The PDK used here is ASAP7 with modified .lib files: the timing, capacitance and power values were changed, while the .lef, .gds and wire RC files are unchanged. All results below are for the modified .lib, and differ from what the original PDK gives.

## src/rtl/trace_pkg.sv

```systemverilog
// Shared types for the decision-trail stack: entry layout, command and FSM encodings.
package trace_pkg;

    localparam int unsigned TRACE_VAR_W = 9;
    localparam int unsigned ENTRY_W     = TRACE_VAR_W + 2;

    typedef struct packed {
        logic                   typ;     // 0 decide, 1 forced
        logic                   val;
        logic [TRACE_VAR_W-1:0] var_idx;
    } entry_t;

    typedef enum logic [1:0] {
        CMD_NOP       = 2'd0,
        CMD_PUSH      = 2'd1,
        CMD_POP       = 2'd2,
        CMD_BACKTRACK = 2'd3
    } cmd_e;

    typedef enum logic [1:0] {
        ST_IDLE   = 2'd0,
        ST_UNWIND = 2'd1,
        ST_REPUSH = 2'd2
    } state_e;

endpackage

```

## src/rtl/trace_stack_mem.sv

```systemverilog
// Entry storage: one synchronous write port, one combinational read port, no reset.
module trace_stack_mem #(
    parameter int unsigned DEPTH = 128,
    parameter int unsigned WIDTH = 11,
    parameter int unsigned AW    = 7
) (
    input  logic             clock,
    input  logic             we_i,
    input  logic [AW-1:0]    waddr_i,
    input  logic [WIDTH-1:0] wdata_i,
    input  logic [AW-1:0]    raddr_i,
    output logic [WIDTH-1:0] rdata_o
);

    logic [WIDTH-1:0] mem_q [DEPTH];

    always_ff @(posedge clock) begin
        if (we_i) mem_q[waddr_i] <= wdata_i;
    end

    assign rdata_o = mem_q[raddr_i];

endmodule

```

## src/rtl/trace_stack.sv

```systemverilog
// LIFO decision trail with push/pop and a multi-cycle backtrack that flips the last decision.
module trace_stack
    import trace_pkg::*;
#(
    parameter int unsigned DEPTH = 128,
    parameter int unsigned VAR_W = 9,
    parameter int unsigned PTR_W = $clog2(DEPTH + 1)
) (
    input  logic             clock,
    input  logic             reset,
    input  logic             cmd_valid,
    input  logic [1:0]       cmd,
    input  logic             type_in,
    input  logic             val_in,
    input  logic [VAR_W-1:0] var_in,
    output logic             ready,
    output logic             out_valid,
    output logic             type_out,
    output logic             val_out,
    output logic [VAR_W-1:0] var_out,
    output logic             out_flip,
    output logic             top_valid,
    output logic             top_type,
    output logic             top_val,
    output logic [VAR_W-1:0] top_var,
    output logic [PTR_W-1:0] count,
    output logic [PTR_W-1:0] level,
    output logic             empty,
    output logic             full,
    output logic             overflow,
    output logic             underflow,
    output logic             unsat
);

    localparam int unsigned E_W = VAR_W + 2;
    localparam int unsigned AW  = (DEPTH > 1) ? $clog2(DEPTH) : 1;

    state_e           state_q, state_d;
    logic [PTR_W-1:0] count_q, count_d, level_q, level_d;
    logic             out_valid_q, out_valid_d, out_flip_q, out_flip_d;
    logic [E_W-1:0]   out_entry_q, out_entry_d;
    logic             ovf_q, ovf_d, udf_q, udf_d, unsat_q, unsat_d;
    logic [VAR_W:0]   saved_q, saved_d;   // {val, var} of the decision being flipped

    logic             mem_we;
    logic [AW-1:0]    mem_waddr;
    logic [E_W-1:0]   mem_wdata, top_entry;
    logic             is_empty, is_full;

    assign is_empty = (count_q == '0);
    assign is_full  = (count_q == PTR_W'(DEPTH));

    trace_stack_mem #(.DEPTH(DEPTH), .WIDTH(E_W), .AW(AW)) u_mem (
        .clock   (clock),
        .we_i    (mem_we),
        .waddr_i (mem_waddr),
        .wdata_i (mem_wdata),
        .raddr_i (AW'(count_q - PTR_W'(1))),
        .rdata_o (top_entry)
    );

    always_ff @(posedge clock) begin
        if (reset) begin
            state_q     <= ST_IDLE;
            count_q     <= '0;
            level_q     <= '0;
            out_valid_q <= 1'b0;
            out_flip_q  <= 1'b0;
            out_entry_q <= '0;
            ovf_q       <= 1'b0;
            udf_q       <= 1'b0;
            unsat_q     <= 1'b0;
            saved_q     <= '0;
        end else begin
            state_q     <= state_d;
            count_q     <= count_d;
            level_q     <= level_d;
            out_valid_q <= out_valid_d;
            out_flip_q  <= out_flip_d;
            out_entry_q <= out_entry_d;
            ovf_q       <= ovf_d;
            udf_q       <= udf_d;
            unsat_q     <= unsat_d;
            saved_q     <= saved_d;
        end
    end

    always_comb begin
        state_d     = state_q;
        count_d     = count_q;
        level_d     = level_q;
        out_valid_d = 1'b0;
        out_flip_d  = 1'b0;
        out_entry_d = out_entry_q;
        ovf_d       = ovf_q;
        udf_d       = udf_q;
        unsat_d     = unsat_q;
        saved_d     = saved_q;
        mem_we      = 1'b0;
        mem_waddr   = AW'(count_q);
        mem_wdata   = {type_in, val_in, var_in};

        case (state_q)
            ST_IDLE: begin
                if (cmd_valid) begin
                    case (cmd_e'(cmd))
                        CMD_PUSH: begin
                            if (is_full) begin
                                ovf_d = 1'b1;
                            end else begin
                                mem_we  = 1'b1;
                                count_d = count_q + PTR_W'(1);
                                if (!type_in) level_d = level_q + PTR_W'(1);
                            end
                        end
                        CMD_POP: begin
                            if (is_empty) begin
                                udf_d = 1'b1;
                            end else begin
                                out_valid_d = 1'b1;
                                out_entry_d = top_entry;
                                count_d     = count_q - PTR_W'(1);
                                if (!top_entry[E_W-1]) level_d = level_q - PTR_W'(1);
                            end
                        end
                        CMD_BACKTRACK: begin
                            if (is_empty) unsat_d = 1'b1;
                            else          state_d = ST_UNWIND;
                        end
                        default: ;
                    endcase
                end
            end
            ST_UNWIND: begin
                if (is_empty) begin
                    unsat_d = 1'b1;
                    state_d = ST_IDLE;
                end else begin
                    out_valid_d = 1'b1;
                    out_entry_d = top_entry;
                    count_d     = count_q - PTR_W'(1);
                    if (!top_entry[E_W-1]) begin
                        level_d = level_q - PTR_W'(1);
                        saved_d = top_entry[VAR_W:0];
                        state_d = ST_REPUSH;
                    end else if (count_q == PTR_W'(1)) begin
                        // Last forced entry gone with no decision left to flip.
                        unsat_d = 1'b1;
                        state_d = ST_IDLE;
                    end
                end
            end
            ST_REPUSH: begin
                mem_we      = 1'b1;
                mem_wdata   = {1'b1, ~saved_q[VAR_W], saved_q[VAR_W-1:0]};
                count_d     = count_q + PTR_W'(1);
                out_valid_d = 1'b1;
                out_flip_d  = 1'b1;
                out_entry_d = {1'b1, ~saved_q[VAR_W], saved_q[VAR_W-1:0]};
                state_d     = ST_IDLE;
            end
            default: state_d = ST_IDLE;
        endcase
    end

    assign ready     = (state_q == ST_IDLE);
    assign out_valid = out_valid_q;
    assign out_flip  = out_flip_q;
    assign type_out  = out_entry_q[E_W-1];
    assign val_out   = out_entry_q[VAR_W];
    assign var_out   = out_entry_q[VAR_W-1:0];
    assign top_valid = !is_empty;
    assign top_type  = top_entry[E_W-1];
    assign top_val   = top_entry[VAR_W];
    assign top_var   = top_entry[VAR_W-1:0];
    assign count     = count_q;
    assign level     = level_q;
    assign empty     = is_empty;
    assign full      = is_full;
    assign overflow  = ovf_q;
    assign underflow = udf_q;
    assign unsat     = unsat_q;

endmodule

```

## config.mk

```make
export PLATFORM = asap7
export DESIGN_NAME = trace_stack
export DESIGN_NICKNAME = d
export VERILOG_FILES = /design/src/rtl/trace_pkg.sv /design/src/rtl/trace_stack_mem.sv /design/src/rtl/trace_stack.sv
export SDC_FILE = /design/constraint.sdc
export NUM_CORES = 2
export LEC_CHECK = 0
export BUFFER_PORTS_ARGS = -buffer_cell BUFx2_ASAP7_75t_R
export CAP_MARGIN = 10
export CORE_MARGIN = 1
export CORE_UTILIZATION = 60
export CORNER = TC
export CTS_CLUSTER_DIAMETER = 30
export DETAILED_ROUTE_END_ITERATION = 6
export PLACE_DENSITY = 0.78
export SLEW_MARGIN = 20
export SYNTH_ARGS = -nofsm -noshare
export SYNTH_HDL_FRONTEND = slang
export SYNTH_HIERARCHICAL = 1
export SYNTH_MINIMUM_KEEP_SIZE = 0
export SYNTH_SLANG_ARGS = --single-unit
export TC_NLDM_LIB_FILES = /design/modified/asap7sc7p5t_AO_RVT_TT_nldm_211120.lib /design/modified/asap7sc7p5t_INVBUF_RVT_TT_nldm_220122.lib /design/modified/asap7sc7p5t_OA_RVT_TT_nldm_211120.lib /design/modified/asap7sc7p5t_SIMPLE_RVT_TT_nldm_211120.lib /design/modified/asap7sc7p5t_SEQ_RVT_TT_nldm_220123.lib
```

## constraint.sdc

```tcl
# times in ps, capacitances in fF
create_clock -name clock -period 870 [get_ports clock]
set_input_delay 0 -clock clock [delete_from_list [all_inputs] [get_ports clock]]
set_output_delay 0 -clock clock [all_outputs]
set_load 10 [all_outputs]
```

## asap7_excerpts/config.mk

```make
# Excerpt of asap7/config.mk
# A value set with ?= is a default, which the design's own settings replace.
export DONT_USE_CELLS          = *x1p*_ASAP7* *xp*_ASAP7*
export DONT_USE_CELLS          += SDF* ICG*
export PLACE_DENSITY ?= 0.60
export MIN_ROUTING_LAYER       ?= M2
export MIN_CLK_ROUTING_LAYER   ?= M4
export MAX_ROUTING_LAYER       ?= M7
```

## asap7_excerpts/tech.lef

```lef
# Excerpt of asap7/lef/asap7_tech_1x_201209.lef
LAYER M2
  TYPE ROUTING ;
  DIRECTION HORIZONTAL ;
  WIDTH 0.018 ;
  PITCH 0.045 0.036 ;
END M2
LAYER M3
  TYPE ROUTING ;
  DIRECTION VERTICAL ;
  PITCH 0.036 ;
  WIDTH 0.018 ;
END M3
LAYER M4
  TYPE ROUTING ;
  DIRECTION HORIZONTAL ;
  PITCH 0.048 ;
  WIDTH 0.024 ;
END M4
LAYER M5
  TYPE ROUTING ;
  DIRECTION VERTICAL ;
  PITCH 0.048 ;
  WIDTH 0.024 ;
END M5
LAYER M6
  TYPE ROUTING ;
  DIRECTION HORIZONTAL ;
  PITCH 0.064 ;
  WIDTH 0.032 ;
END M6
LAYER M7
  TYPE ROUTING ;
  DIRECTION VERTICAL ;
  PITCH 0.064 ;
  WIDTH 0.032 ;
  TYPE ROUTING ;
  DIRECTION VERTICAL ;
END M7
# Excerpt of asap7/lef/asap7sc7p5t_28_R_1x_220121a.lef
SITE asap7sc7p5t
  CLASS CORE ;
  SIZE 0.054 BY 0.270 ;
END asap7sc7p5t
```

## asap7_excerpts/setRC.tcl

```tcl
# Excerpt of asap7/setRC.tcl
# Resistance in kohm and capacitance in fF, per um of wire. Final timing uses extracted values instead.
set_layer_rc -layer M2 -resistance 4.62311E-02 -capacitance 1.84542E-01
set_layer_rc -layer M3 -resistance 3.63251E-02 -capacitance 1.53955E-01
set_layer_rc -layer M4 -resistance 2.03083E-02 -capacitance 1.89434E-01
set_layer_rc -layer M5 -resistance 1.93005E-02 -capacitance 1.71593E-01
set_layer_rc -layer M6 -resistance 1.18619E-02 -capacitance 1.76146E-01
set_layer_rc -layer M7 -resistance 1.25311E-02 -capacitance 1.47030E-01
set_wire_rc -signal -resistance 3.23151E-02 -capacitance 1.73323E-01
set_wire_rc -clock -resistance 5.13971E-02 -capacitance 1.44549E-01
```

## asap7_excerpts/modified/cells.lib

```liberty
/* modified .lib: these are not the original PDK's values */
/* An excerpt, not the whole library; the values are the modified ones that the flow read. Cells:
   for some kinds of gate, the type with the most instances after synthesis. Some cells of the worst
   setup path after synthesis are included. Delay tables are given for some arcs of that path, cut
   to the rows and columns near its slews and loads. Where several tables fit an arc's edges, the
   slowest sets its delay; tables that set no delay on this path are left out. Further tables are
   examples, with their first few index points only. All files have the units and conditions of the
   first. Everything else is left out. */
/* /design/modified/asap7sc7p5t_AO_RVT_TT_nldm_211120.lib (modified) */
library (asap7sc7p5t_AO_RVT_TT_nldm_211120) {
  delay_model : table_lookup;
  capacitive_load_unit (1,ff);
  leakage_power_unit : "1pW";
  time_unit : "1ps";
  voltage_unit : "1V";
  nom_voltage : 0.7;
  lu_table_template (delay_template_7x7_x1) {
    variable_1 : input_net_transition;
    variable_2 : total_output_net_capacitance;
  }
  power_lut_template (power_template_7x7_x1) {
    variable_1 : input_transition_time;
    variable_2 : total_output_net_capacitance;
  }
  cell (AO21x1_ASAP7_75t_R) {
    area : 0.08748;
    leakage_power () {
      value : 133.466;
    }
    pin (Y) {
      direction : output;
      function : "(A1 * A2) + (B)";
      internal_power () {
        related_pin : "B";
        when : "(!A1 * !A2)";
        rise_power (power_template_7x7_x1) {
          index_1 ("5, 10, 20");
          index_2 ("0.72, 1.44");
          values ( \
            "0.133415, 0.138766", \
            "0.127924, 0.132973", \
            "0.122544, 0.126799" \
          );
        }
      }
    }
    pin (A1) {
      direction : input;
      capacitance : 0.45038;
      rise_capacitance : 0.45038;
      fall_capacitance : 0.443458;
    }
    pin (A2) {
      direction : input;
      capacitance : 0.461716;
      rise_capacitance : 0.461716;
      fall_capacitance : 0.461384;
    }
    pin (B) {
      direction : input;
      capacitance : 0.462297;
      rise_capacitance : 0.457253;
      fall_capacitance : 0.462297;
    }
  }
  cell (AOI211x1_ASAP7_75t_R) {
    area : 0.17496;
    pin (Y) {
      direction : output;
      function : "(!A1 * !B * !C) + (!A2 * !B * !C)";
      timing () {
        related_pin : "C";
        timing_sense : negative_unate;
        timing_type : combinational;
        when : "(!A1 * A2 * !B)";
        cell_fall (delay_template_7x7_x1) {
          index_1 ("40, 80");
          index_2 ("0.72, 1.44, 2.88");
          values ( \
            "18.6883, 23.5732, 31.1329", \
            "24.6758, 31.3458, 41.8546" \
          );
        }
      }
    }
    pin (A1) {
      direction : input;
      capacitance : 0.665295;
      rise_capacitance : 0.658822;
      fall_capacitance : 0.665295;
    }
    pin (A2) {
      direction : input;
      capacitance : 0.733097;
      rise_capacitance : 0.720312;
      fall_capacitance : 0.733097;
    }
    pin (B) {
      direction : input;
      capacitance : 0.713344;
      rise_capacitance : 0.70224;
      fall_capacitance : 0.713344;
    }
    pin (C) {
      direction : input;
      capacitance : 0.780994;
      rise_capacitance : 0.780994;
      fall_capacitance : 0.780443;
    }
  }
}
/* /design/modified/asap7sc7p5t_INVBUF_RVT_TT_nldm_220122.lib (modified) */
library (asap7sc7p5t_INVBUF_RVT_TT_nldm_211120) {
  lu_table_template (delay_template_7x7_x1) {
    variable_1 : input_net_transition;
    variable_2 : total_output_net_capacitance;
  }
  cell (BUFx2_ASAP7_75t_R) {
    area : 0.0729;
    leakage_power () {
      value : 150.069;
    }
    pin (Y) {
      direction : output;
      function : "A";
    }
    pin (A) {
      direction : input;
      capacitance : 0.400709;
      rise_capacitance : 0.400709;
      fall_capacitance : 0.400672;
    }
  }
  cell (BUFx3_ASAP7_75t_R) {
    area : 0.08748;
    pin (Y) {
      direction : output;
      function : "A";
      timing () {
        related_pin : "A";
        timing_sense : positive_unate;
        timing_type : combinational;
        cell_fall (delay_template_7x7_x1) {
          index_1 ("5, 10, 20");
          index_2 ("5.76, 11.52, 23.04");
          values ( \
            "25.5667, 33.0812, 47.4202", \
            "27.4857, 35.0257, 49.3738", \
            "31.6093, 38.958, 53.2928" \
          );
        }
      }
    }
    pin (A) {
      direction : input;
      capacitance : 0.472193;
      rise_capacitance : 0.472193;
      fall_capacitance : 0.472174;
    }
  }
  cell (INVx1_ASAP7_75t_R) {
    area : 0.04374;
    leakage_power () {
      value : 74.6918;
    }
    pin (Y) {
      direction : output;
      function : "!A";
      timing () {
        related_pin : "A";
        timing_sense : negative_unate;
        timing_type : combinational;
        cell_rise (delay_template_7x7_x1) {
          index_1 ("5, 10, 20, 40");
          index_2 ("0.72, 1.44, 2.88");
          values ( \
            "5.73293, 8.16824, 12.9277", \
            "7.22047, 9.6412, 14.3697", \
            "9.62236, 12.6729, 17.5666", \
            "13.0226, 17.1798, 23.436" \
          );
        }
      }
    }
    pin (A) {
      direction : input;
      capacitance : 0.526939;
      rise_capacitance : 0.526939;
      fall_capacitance : 0.5267;
    }
  }
}
/* /design/modified/asap7sc7p5t_OA_RVT_TT_nldm_211120.lib (modified) */
library (asap7sc7p5t_OA_RVT_TT_nldm_211120) {
  lu_table_template (delay_template_7x7_x1) {
    variable_1 : input_net_transition;
    variable_2 : total_output_net_capacitance;
  }
  cell (OA211x2_ASAP7_75t_R) {
    area : 0.11664;
    leakage_power () {
      value : 185.382;
    }
    pin (Y) {
      direction : output;
      function : "(A1 * B * C) + (A2 * B * C)";
    }
    pin (A1) {
      direction : input;
      capacitance : 0.414878;
      rise_capacitance : 0.410655;
      fall_capacitance : 0.414878;
    }
    pin (A2) {
      direction : input;
      capacitance : 0.439372;
      rise_capacitance : 0.439153;
      fall_capacitance : 0.439372;
    }
    pin (B) {
      direction : input;
      capacitance : 0.33474;
      rise_capacitance : 0.33474;
      fall_capacitance : 0.329417;
    }
    pin (C) {
      direction : input;
      capacitance : 0.343786;
      rise_capacitance : 0.343786;
      fall_capacitance : 0.336478;
    }
  }
  cell (OA33x2_ASAP7_75t_R) {
    area : 0.1458;
    pin (Y) {
      direction : output;
      function : "(A1 * B1) + (A1 * B2) + (A1 * B3) + (A2 * B1) + (A2 * B2) + (A2 * B3) + (A3 * B1) + (A3 * B2) + (A3 * B3)";
      timing () {
        related_pin : "B1";
        timing_sense : positive_unate;
        timing_type : combinational;
        when : "(A1 * !A2 * !A3 * !B2 * !B3)";
        cell_fall (delay_template_7x7_x1) {
          index_1 ("10, 20");
          index_2 ("1.44, 2.88, 5.76");
          values ( \
            "48.7879, 54.7444, 63.9804", \
            "51.1106, 57.0582, 66.2838" \
          );
        }
      }
    }
    pin (A1) {
      direction : input;
      capacitance : 0.43839;
      rise_capacitance : 0.437463;
      fall_capacitance : 0.43839;
    }
    pin (A2) {
      direction : input;
      capacitance : 0.412955;
      rise_capacitance : 0.412813;
      fall_capacitance : 0.412955;
    }
    pin (A3) {
      direction : input;
      capacitance : 0.467875;
      rise_capacitance : 0.467875;
      fall_capacitance : 0.460976;
    }
    pin (B1) {
      direction : input;
      capacitance : 0.466533;
      rise_capacitance : 0.460873;
      fall_capacitance : 0.466533;
    }
    pin (B2) {
      direction : input;
      capacitance : 0.450055;
      rise_capacitance : 0.444658;
      fall_capacitance : 0.450055;
    }
    pin (B3) {
      direction : input;
      capacitance : 0.497308;
      rise_capacitance : 0.497308;
      fall_capacitance : 0.497298;
    }
  }
}
/* /design/modified/asap7sc7p5t_SIMPLE_RVT_TT_nldm_211120.lib (modified) */
library (asap7sc7p5t_SIMPLE_RVT_TT_nldm_211120) {
  lu_table_template (delay_template_7x7_x1) {
    variable_1 : input_net_transition;
    variable_2 : total_output_net_capacitance;
  }
  power_lut_template (power_template_7x7_x1) {
    variable_1 : input_transition_time;
    variable_2 : total_output_net_capacitance;
  }
  cell (AND2x2_ASAP7_75t_R) {
    area : 0.08748;
    leakage_power () {
      value : 277.104;
    }
    pin (Y) {
      direction : output;
      function : "(A * B)";
    }
    pin (A) {
      direction : input;
      capacitance : 0.372161;
      rise_capacitance : 0.372161;
      fall_capacitance : 0.361979;
    }
    pin (B) {
      direction : input;
      capacitance : 0.405268;
      rise_capacitance : 0.405039;
      fall_capacitance : 0.405268;
    }
  }
  cell (AND5x1_ASAP7_75t_R) {
    area : 0.11664;
    pin (Y) {
      direction : output;
      function : "(A * B * C * D * E)";
      timing () {
        related_pin : "E";
        timing_sense : positive_unate;
        timing_type : combinational;
        cell_rise (delay_template_7x7_x1) {
          index_1 ("10, 20, 40");
          index_2 ("5.76, 11.52, 23.04");
          values ( \
            "74.5564, 103.043, 158.307", \
            "76.4822, 104.959, 160.212", \
            "79.5709, 108.071, 163.333" \
          );
        }
      }
    }
    pin (A) {
      direction : input;
      capacitance : 0.3969;
      rise_capacitance : 0.395428;
      fall_capacitance : 0.3969;
    }
    pin (B) {
      direction : input;
      capacitance : 0.3601;
      rise_capacitance : 0.3601;
      fall_capacitance : 0.351875;
    }
    pin (C) {
      direction : input;
      capacitance : 0.359385;
      rise_capacitance : 0.359385;
      fall_capacitance : 0.350262;
    }
    pin (D) {
      direction : input;
      capacitance : 0.360493;
      rise_capacitance : 0.360493;
      fall_capacitance : 0.350556;
    }
    pin (E) {
      direction : input;
      capacitance : 0.388868;
      rise_capacitance : 0.388868;
      fall_capacitance : 0.378159;
    }
  }
  cell (NAND2x1_ASAP7_75t_R) {
    area : 0.08748;
    leakage_power () {
      value : 105.833;
    }
    pin (Y) {
      direction : output;
      function : "(!A) + (!B)";
      timing () {
        related_pin : "A";
        timing_sense : negative_unate;
        timing_type : combinational;
        cell_rise (delay_template_7x7_x1) {
          index_1 ("5, 10");
          index_2 ("0.72, 1.44, 2.88");
          values ( \
            "15.1506, 19.4783, 27.9193", \
            "17.655, 22.1248, 30.5377" \
          );
        }
      }
    }
    pin (A) {
      direction : input;
      capacitance : 1.04959;
      rise_capacitance : 1.04959;
      fall_capacitance : 1.01121;
    }
    pin (B) {
      direction : input;
      capacitance : 1.04975;
      rise_capacitance : 1.04817;
      fall_capacitance : 1.04975;
    }
  }
  cell (NOR2x1_ASAP7_75t_R) {
    area : 0.08748;
    leakage_power () {
      value : 114.888;
    }
    pin (Y) {
      direction : output;
      function : "(!A * !B)";
      timing () {
        related_pin : "A";
        timing_sense : negative_unate;
        timing_type : combinational;
        cell_rise (delay_template_7x7_x1) {
          index_1 ("5, 10, 20");
          index_2 ("0.72, 1.44");
          values ( \
            "13.5794, 17.6844", \
            "15.7793, 19.9168", \
            "19.2723, 23.8761" \
          );
        }
      }
      internal_power () {
        related_pin : "B";
        rise_power (power_template_7x7_x1) {
          index_1 ("5, 10");
          index_2 ("0.72, 1.44, 2.88");
          values ( \
            "0.28282, 0.288363, 0.292346", \
            "0.273854, 0.282383, 0.284749" \
          );
        }
      }
    }
    pin (A) {
      direction : input;
      capacitance : 0.831129;
      rise_capacitance : 0.799907;
      fall_capacitance : 0.831129;
    }
    pin (B) {
      direction : input;
      capacitance : 0.844259;
      rise_capacitance : 0.844259;
      fall_capacitance : 0.842209;
    }
  }
  cell (OR2x2_ASAP7_75t_R) {
    area : 0.08748;
    leakage_power () {
      value : 151.688;
    }
    pin (Y) {
      direction : output;
      function : "(A) + (B)";
      timing () {
        related_pin : "A";
        timing_sense : positive_unate;
        timing_type : combinational;
        cell_rise (delay_template_7x7_x1) {
          index_1 ("5, 10");
          index_2 ("1.44, 2.88");
          values ( \
            "26.9137, 31.8213", \
            "29.48, 34.4107" \
          );
        }
      }
    }
    pin (A) {
      direction : input;
      capacitance : 0.405374;
      rise_capacitance : 0.396366;
      fall_capacitance : 0.405374;
    }
    pin (B) {
      direction : input;
      capacitance : 0.416611;
      rise_capacitance : 0.416611;
      fall_capacitance : 0.415647;
    }
  }
  cell (XNOR2x2_ASAP7_75t_R) {
    area : 0.16038;
    leakage_power () {
      value : 451.786;
    }
    pin (Y) {
      direction : output;
      function : "(A * B) + (!A * !B)";
      timing () {
        related_pin : "B";
        timing_sense : positive_unate;
        timing_type : combinational;
        when : "A";
        cell_rise (delay_template_7x7_x1) {
          index_1 ("10, 20, 40");
          index_2 ("1.44, 2.88");
          values ( \
            "23.6196, 27.3529", \
            "26.8944, 30.6073", \
            "32.6886, 36.4529" \
          );
        }
      }
    }
    pin (A) {
      direction : input;
      capacitance : 0.710038;
      rise_capacitance : 0.706927;
      fall_capacitance : 0.710038;
    }
    pin (B) {
      direction : input;
      capacitance : 0.686454;
      rise_capacitance : 0.686454;
      fall_capacitance : 0.610112;
    }
  }
}
/* /design/modified/asap7sc7p5t_SEQ_RVT_TT_nldm_220123.lib (modified) */
library (asap7sc7p5t_SEQ_RVT_TT_nldm_220123) {
  lu_table_template (delay_template_7x7) {
    variable_1 : input_net_transition;
    variable_2 : total_output_net_capacitance;
  }
  power_lut_template (passive_power_template_7x1) {
    variable_1 : input_transition_time;
  }
  cell (DFFHQNx1_ASAP7_75t_R) {
    area : 0.2916;
    leakage_power () {
      value : 241.224;
    }
    pin (QN) {
      direction : output;
      function : "IQN";
      timing () {
        related_pin : "CLK";
        timing_sense : non_unate;
        timing_type : rising_edge;
        cell_rise (delay_template_7x7) {
          index_1 ("5, 10, 20");
          index_2 ("0.72, 1.44, 2.88, 5.76");
          values ( \
            "50.1676, 55.3816, 63.8735, 78.1127", \
            "52.0141, 57.234, 65.7277, 79.965", \
            "55.5005, 60.7219, 69.2147, 83.453" \
          );
        }
      }
    }
    pin (CLK) {
      direction : input;
      capacitance : 0.526957;
      rise_capacitance : 0.526658;
      fall_capacitance : 0.526957;
      internal_power () {
        when : "(!D * !QN)";
        fall_power (passive_power_template_7x1) {
          index_1 ("5, 10");
          values ( \
            "0.688604, 0.684486" \
          );
        }
      }
    }
    pin (D) {
      direction : input;
      capacitance : 0.620292;
      rise_capacitance : 0.620292;
      fall_capacitance : 0.616834;
    }
    ff (IQN,IQNN) {
      clocked_on : "CLK";
      next_state : "!D";
    }
  }
}
```

The following results are with the modified .lib, not the original.
# Word level (Yosys, flattened, before mapping)
# Memory sizes are Yosys's and may differ from the RTL's.
# Cells that the tools add are included.
dict set report totals {
  mem_count 1
  inputBits 16
  ram_bits 1408
  reg_bits 44
  wordCells 91
}
dict set report op_classes {
  n_reduce_logical 13
  bitwise_logic 3
  addsub 4
  n_eq_ne 18
  mux 42
}
# memory depth word_bits read_ports rd_ports_with_merged_regs write_ports line_no
set mem_list {}
lappend mem_list {u_mem.mem_q 128 11 1 0 1 trace_stack_mem.sv:15} ;# logic [WIDTH-1:0] mem_q [DEPTH];
# operator count
set ops {}
lappend ops {{$mux 8} 8}
lappend ops {{$pmux 8 s2} 3}
lappend ops {{$mux 11} 4}
lappend ops {{$pmux 11 s3} 1}
lappend ops {{$pmux 8 s3} 1}
lappend ops {{$add 8x1->8 const B} 2}
lappend ops {{$reduce_and 4->1} 4}
lappend ops {{$sub 8x1->8 const B} 2}
lappend ops {{$mux 1} 15}
lappend ops {{$mux 2} 6}
lappend ops {{$ne 3x3->1 const B} 4}
lappend ops {{$eq 8x1->1 const B} 1}
lappend ops {{$eq 8x8->1 const B} 1}
lappend ops {{$logic_not 8->1} 1}
lappend ops {{$eq 2x2->1 const B} 3}
lappend ops {{$ne 2x1->1 const B} 3}
lappend ops {{$reduce_and 3->1} 2}
lappend ops {{$reduce_and 6->1} 1}
lappend ops {{$reduce_and 5->1} 1}
lappend ops {{$eq 2x1->1 const B} 2}
lappend ops {{$ne 2x2->1 const B} 2}
lappend ops {{$ne 4x4->1 const B} 1}
lappend ops {{$pmux 1 s2} 2}
lappend ops {{$pmux 2 s2} 1}
lappend ops {{7 further kinds} 9}

# Logic depth before layout (Yosys ltp)
dict set report depth {
  word_depth 7
  mapped_depth 20
  depth_no_buf 15
}

# Hierarchy
# Netlist, hierarchy kept.
# module area_per_inst_um2 cells_per_inst seq_area_each_um2 instances
set by_module_without_submodules {}
lappend by_module_without_submodules {trace_stack_mem 951.899 7491 410.573 1}
lappend by_module_without_submodules {trace_stack 41.057 348 12.830 1}

# Worst setup path after synthesis
# OpenSTA, ideal clock, no wires.
dict set report synth_path {
  path_type {register to register}
  from {reg count_q[0], in the netlist count[0]}
  to {reg level_q[5], in the netlist level[5]}
  required_ps 848.5
  setup_ps 21.5
  arrival_time_ps 735.3
  synth_period_minus_slack_ps 756.8
  path_slack_ps 113.2
  path_stages_with_launch 21
  n_path_buf 7
  cell_sequence {DFFHQNx1 BUFx2 AND2x2 XNOR2x2 INVx1 BUFx3 BUFx2 BUFx2 BUFx2 BUFx2 AOI211x1 OA211x2 OA33x2 OA211x2 BUFx3 INVx1 AND4x1 AND5x1 OA211x2 XNOR2x2 AND2x2}
}
dict set report synth_via {
  elab_chain_cells 7
  elab_cells_between_ends 11
  cone_classes {add/sub (1); eq/ne (2); mux (5); reduce/logical (2); memory (1)}
}
# element line_no
set synth_lines {}
lappend synth_lines {{start, declared} trace_stack.sv:39} ;# logic [PTR_W-1:0] count_q, count_d, level_q, level_d;
lappend synth_lines {{start signal, assigned} trace_stack.sv:76} ;# count_q <= count_d;
lappend synth_lines {{$sub 8x1->8 (*)} n/a}
lappend synth_lines {{$mem_v2 128x11 (*)} n/a}
lappend synth_lines {{named net top_type} trace_stack.sv:23} ;# output logic top_type,
lappend synth_lines {{$mux 8 (*) (2 in series)} n/a}
lappend synth_lines {{$pmux 8 s2} n/a}
lappend synth_lines {{$mux 8} n/a}
lappend synth_lines {{$pmux 8 s2 (*)} n/a}
lappend synth_lines {{end signal, assigned} trace_stack.sv:77} ;# level_q <= level_d;
lappend synth_lines {{end, declared} trace_stack.sv:39}
# The timed path passes the listed nets; every way through them passes the cells marked *. The select of a mux whose other input is x is not followed.
# A chain may end at the register's enable or synchronous reset.

# Final worst setup path
dict set report layout_path {
  from {reg count_q[0], in the netlist count[0]}
  to {out top_var[2]}
}
dict set report layout_via {
  elab_chain_cells 2
}
# element line_no
set layout_lines {}
lappend layout_lines {{$sub 8x1->8} n/a}
lappend layout_lines {{$mem_v2 128x11} n/a}
lappend layout_lines {{end, declared} trace_stack.sv:25} ;# output logic [VAR_W-1:0] top_var,
# No other way between the ends.

# The excerpt's cells in the synthesized netlist
# lib_cell count total_area_um2
set synth_cells_by_type {}
lappend synth_cells_by_type {DFFHQNx1 1452 423.403}
lappend synth_cells_by_type {AO21x1 1365 119.410}
lappend synth_cells_by_type {NOR2x1 1118 97.803}
lappend synth_cells_by_type {NAND2x1 754 65.960}
lappend synth_cells_by_type {BUFx2 696 50.738}
lappend synth_cells_by_type {OA211x2 592 69.051}
lappend synth_cells_by_type {INVx1 478 20.908}
lappend synth_cells_by_type {AND2x2 236 20.645}
lappend synth_cells_by_type {OR2x2 136 11.897}
lappend synth_cells_by_type {AOI211x1 115 20.120}
lappend synth_cells_by_type {BUFx3 44 3.849}
lappend synth_cells_by_type {XNOR2x2 13 2.085}
lappend synth_cells_by_type {OA33x2 13 1.895}
lappend synth_cells_by_type {AND5x1 3 0.350}
lappend synth_cells_by_type {{types not in the excerpt (29)} 824 84.841}
lappend synth_cells_by_type {total 7839 992.956}

# Cell delays on the worst setup path before layout
# OpenSTA, ideal clock, no wires.
dict set report synth_path_start {
  path_type {register to register}
  launch_clk_at_ps 0.0
}
# lib_cell arc edge_in_out in_slew_ps output_load_fF cell_delay_ps out_arrival_ps
set synth_path_arcs {}
lappend synth_path_arcs {DFFHQNx1 CLK->QN rise->rise 0.0 2.71 61.0 61.0}
lappend synth_path_arcs {BUFx2 A->Y rise->rise 38.2 4.56 38.5 99.6}
lappend synth_path_arcs {AND2x2 A->Y rise->rise 27.6 0.69 27.5 127.1}
lappend synth_path_arcs {XNOR2x2 B->Y rise->fall 11.2 3.38 40.2 167.3}
lappend synth_path_arcs {INVx1 A->Y fall->rise 18.4 1.27 11.5 178.8}
lappend synth_path_arcs {BUFx3 A->Y rise->rise 13.4 3.55 24.4 203.2}
lappend synth_path_arcs {BUFx2 A->Y rise->rise 16.7 3.41 28.9 232.1}
lappend synth_path_arcs {BUFx2 A->Y rise->rise 21.5 5.33 35.1 267.2}
lappend synth_path_arcs {BUFx2 A->Y rise->rise 30.7 5.37 38.1 305.2}
lappend synth_path_arcs {BUFx2 A->Y rise->rise 31.1 7.81 43.8 349.0}
lappend synth_path_arcs {AOI211x1 C->Y rise->fall 42.9 0.41 17.0 366.0}
lappend synth_path_arcs {OA211x2 A1->Y fall->fall 24.9 0.47 42.9 408.9}
lappend synth_path_arcs {OA33x2 B1->Y fall->fall 15.6 0.33 45.5 454.4}
lappend synth_path_arcs {OA211x2 B->Y fall->fall 16.4 0.47 46.0 500.5}
lappend synth_path_arcs {BUFx3 A->Y fall->fall 15.6 11.88 37.7 538.1}
lappend synth_path_arcs {INVx1 A->Y fall->rise 34.8 1.94 18.1 556.2}
lappend synth_path_arcs {AND4x1 D->Y rise->rise 21.3 2.10 47.9 604.1}
lappend synth_path_arcs {AND5x1 E->Y rise->rise 32.5 0.44 52.1 656.1}
lappend synth_path_arcs {OA211x2 A2->Y rise->rise 17.7 0.69 34.4 690.6}
lappend synth_path_arcs {XNOR2x2 B->Y rise->rise 14.2 0.41 22.3 712.9}
lappend synth_path_arcs {AND2x2 B->Y rise->rise 8.7 0.62 22.5 735.3}
dict set report synth_path_end {
  arrival_time_ps 735.3
  required_ps 848.5
  path_slack_ps 113.2
}

The following results are with the modified .lib, not the original.
==> metrics.md <==
| Metric | Value |
|---|---|
| Outcome | `complete, no violations` |
| Worst Hold Launch | `var_in[7]` |
| Wire length on M4 | `around 3.1 mm` |
| Reg2Reg Depth | `16` |
| Share of flip-flops with an asynchronous set or reset | `0%` |
| Synth Net Count | `7,855` |
| Die X | `42.68 um` |
| Detail Route Antenna Nets | `0` |
| M3 wire len | `10.77 mm` |
| Most frequent cells in the layout | `DFFHQNx1 (1,451), AO21x1 (1,354), NOR2x1 (1,118)` |
| Post-route cell area | `1007 um2` |
| Fraction of layout cells with a size suffix above 1 | `between 20% and 30%` |
| CTS tree | `built` |
| Highest clock rate | `1183 MHz` |
| Total GRT Usage | `14.53%` |
| Worst path cell trace | `BUFx3 -> BUFx6f -> INVx11 -> BUFx3 -> NAND2x1 -> OA211x2 -> OR3x1 -> OA211x2 -> OA33x2 -> OA211x2 -> BUFx2` |
| Later-pin clock latency in the skew report | `125 ps` |
| Placed wire-length estimate | `14.00 mm` |
| Total I/O pin count | `63` |
| First-pass GRT wire length | `around 34 mm` |
| Final Critical Period | `845.6 ps` |
| Crit Reg-Reg Startpoint | `count[0]` |
| Length of routed wiring on M2 | `8.392 mm` |
| P_leak | `1154 nW` |
| Commonest non-fill, non-tap cell in the layout | `DFFHQNx1` |
| Largest net degree at the start of global routing | `110` |
| FF/Latch Area | `423.4 um2` |
| Longest Clk Path Bufs | `3` |
| Period utilisation layout | `97.20%` |
| Crit path top cell by count | `OA211x2` |
| Worst R2R Setup Slack | `35 ps` |
| Final setup viols | `0` |
| Register bit total from synthesis | `1,452` |
| Endpoint type of the worst setup path | `primary output` |
| Initial DRC count | `1,840` |
| Vias in the first global route | `58,033` |
| Placed cells | `7,658` |
| Worst slack at placement | `42.62 ps` |
| Remaining global-route overflow | `0` |
| Cts bufs inserted | `between 90 and 100` |
| Hold path cells | `5` |
| Drt first pass iters | `4` |
| WHS Endpoint | `u_mem/mem_q[47][7]` |
| CTS sink count | `1,452` |
| Rows | `150` |
| Die Ht | `42.68 um` |
| Crit Path Max Fanout | `65` |
| Critical path startpoint | `count[0]` |
| Die area | `between 1500 and 2000 um2` |
| Synthesized area | `993.0 um2` |
| Crit path arrival time | `846 ps` |
| # diodes | `0` |
| Worst R2R End | `level[5]` |
| Root Buffer | `BUFx8` |
| CP delay by family, top | `buffers and inverters` |
| CP max stage delay | `86 ps` |
| Fin cells | `7,883` |
| Worst slew pin tran | `245.9 ps` |
| RePlAce Congestion | `0.5960` |
| Routed len/inst | `between 2 and 3 um` |
| Final hold violations | `0` |
| Final wirelength | `22.76 mm` |
| Net count, final | `7,443` |
| Clk pin slew, worst setup/hold paths | `21 ps` |
| Number of vias per cell | `8.594` |
| Hold Path Class | `primary input to flip-flop` |
| RSZ-0062 raised after global routing | `no` |
| Syn. warnings | `33` |
| Clock Skew | `14.70 ps` |
| Synth cell types | `43` |
| Routed vias | `67,744` |
| H-tree Lvls | `3` |
| Mapped Cells | `slightly below 8,000` |
| Fin worst setup slack | `24.36 ps` |
| Setup TNS | `0 ps` |
| WHS | `about 16 ps` |
| Core area | `around 1600 um2` |
| Fin. max-slew vios | `0` |
| Slowest CP cell | `DFFHQNx3` |
| Crit start category | `flip-flop` |
| Utilization after layout | `61.24%` |
| Post-CTS Setup Bufs | `0` |
| Max-cap check violation count | `0` |
| Req. time, crit path | `870 ps` |
| Worst setup path class | `flip-flop to primary output` |
| Syn Area/Cell | `between 0.1 and 0.15 um2` |
| Worst VDD drop | `between 0.002 and 0.003 V` |
| Area delta synth->final | `1.425%` |
| Port buffer count | `between 60 and 70` |
| Power Dens Cells | `5375 nW/um2` |
| Post-synthesis sequential area ratio | `between 40% and 50%` |
| DRC | `0` |
| Filler Cell Count | `approximately 8,100` |
| Synth Flop Type | `DFFHQNx1` |
| Area after DPL | `a little under 1000 um2` |
| Multi-input combinational cell area | `489.5 um2` |
| Effective utilization at floorplan | `60.38%` |
| Tot Pwr | `5.413 mW` |
| Max-slew headroom | `between 20 and 25%` |
| Critical path buffer and inverter count | `5` |
state kept, by name, indices dropped and copies added (netlist names):
name	cells
overflow	1
count	8
out_valid	1
level	8
underflow	1
u_mem/mem_q	1408
out_entry_q	11
saved_q	10
state_q	2
unsat	1
out_flip	1
cells in the mapped netlist (4+ instances only):
cell | instances | area (um2)
AND3x1 | 196 | 17.15
NAND2x1 | 754 | 65.96
OR4x1 | 102 | 10.41
BUFx3 | 44 | 3.849
AND4x1 | 12 | 1.225
NOR2x1 | 1118 | 97.80
BUFx4f | 8 | 0.9331
OR3x1 | 87 | 7.611
INVx1 | 478 | 20.91
BUFx2 | 696 | 50.74
OA22x2 | 4 | 0.5832
OA33x2 | 13 | 1.895
BUFx6f | 15 | 2.187
OR2x2 | 136 | 11.90
AO32x1 | 9 | 1.050
OA211x2 | 592 | 69.05
AO21x1 | 1365 | 119.4
AO33x2 | 15 | 2.187
OA21x2 | 310 | 31.64
AOI21x1 | 12 | 1.400
AND2x2 | 236 | 20.65
AO221x1 | 14 | 2.041
AOI211x1 | 115 | 20.12
XNOR2x2 | 13 | 2.085
BUFx12f | 6 | 1.575
OAI21x1 | 17 | 1.983
DFFHQNx1 | 1452 | 423.4
layer usage:
layer	part of all wire [%]	vias to the layer above	global-route usage, %
M7	0	-	0
M6	0.053	0	0
M5	2.0	12	2.291
M4	14	334	3.031
M3	47	4904	29.09
M2	37	37122	36.50
M1	-	25372	-
area by class of cell:
cell class	instances	area share, %
well taps	376	1.089
clock buffers	101	3.087
repair buffers	257	2.389
flip-flops and latches	1452	42.04
inverters	480	2.115
multi-input cells	5138	48.61
clock inverters	79	0.6717
power breakdown:
| part | internal (mW) | switching [mW] | leakage [nW] | total [mW] |
|---|---|---|---|---|
| combinational | 0.573 | 0.616 | 767 | 1.19 |
| clock | 0.899 | 0.754 | 62.8 | 1.65 |
| sequential | 2.53 | 0.0437 | 325 | 2.57 |
| total | 4.00 | 1.41 | 1150 | 5.41 |
kinds of logic after synthesis:
| family | synth area share (%) |
|---|---|
| compound gates | 25.47 |
| xor+xnor | 0.2261 |
| flops | 42.64 |
| simple gates | 23.57 |
| buf+inv | 8.089 |
how the worst max path moves through the flow:
stage | endpoint | slack (ps) | depth (start not counted)
after floorplan | level[5] | 113 | 20
after global placement | level[5] | 43 | 17
after detailed placement | level[5] | 43 | 16
after CTS | top_var[6] | 5 | 11
after global routing | top_var[2] | 0.1 | 11
final | top_var[2] | 24 | 11
what timing repair did:
item                                   4_1_cts  5_1_grt
gates resized for setup                      2       19
endpoints found under the hold margin      232        0
hold buffers                                42        0
cloned                                       0        0
pin swaps                                    0        0
setup endpoints to repair                    1        9
tightest hold or removal path: stages:
cell	delay (ps)
BUFx2	16
BUFx2	20
AO21x2	34
BUFx3	40
AO21x1	40
No activity file was read; power rests on OpenSTA's default activity.
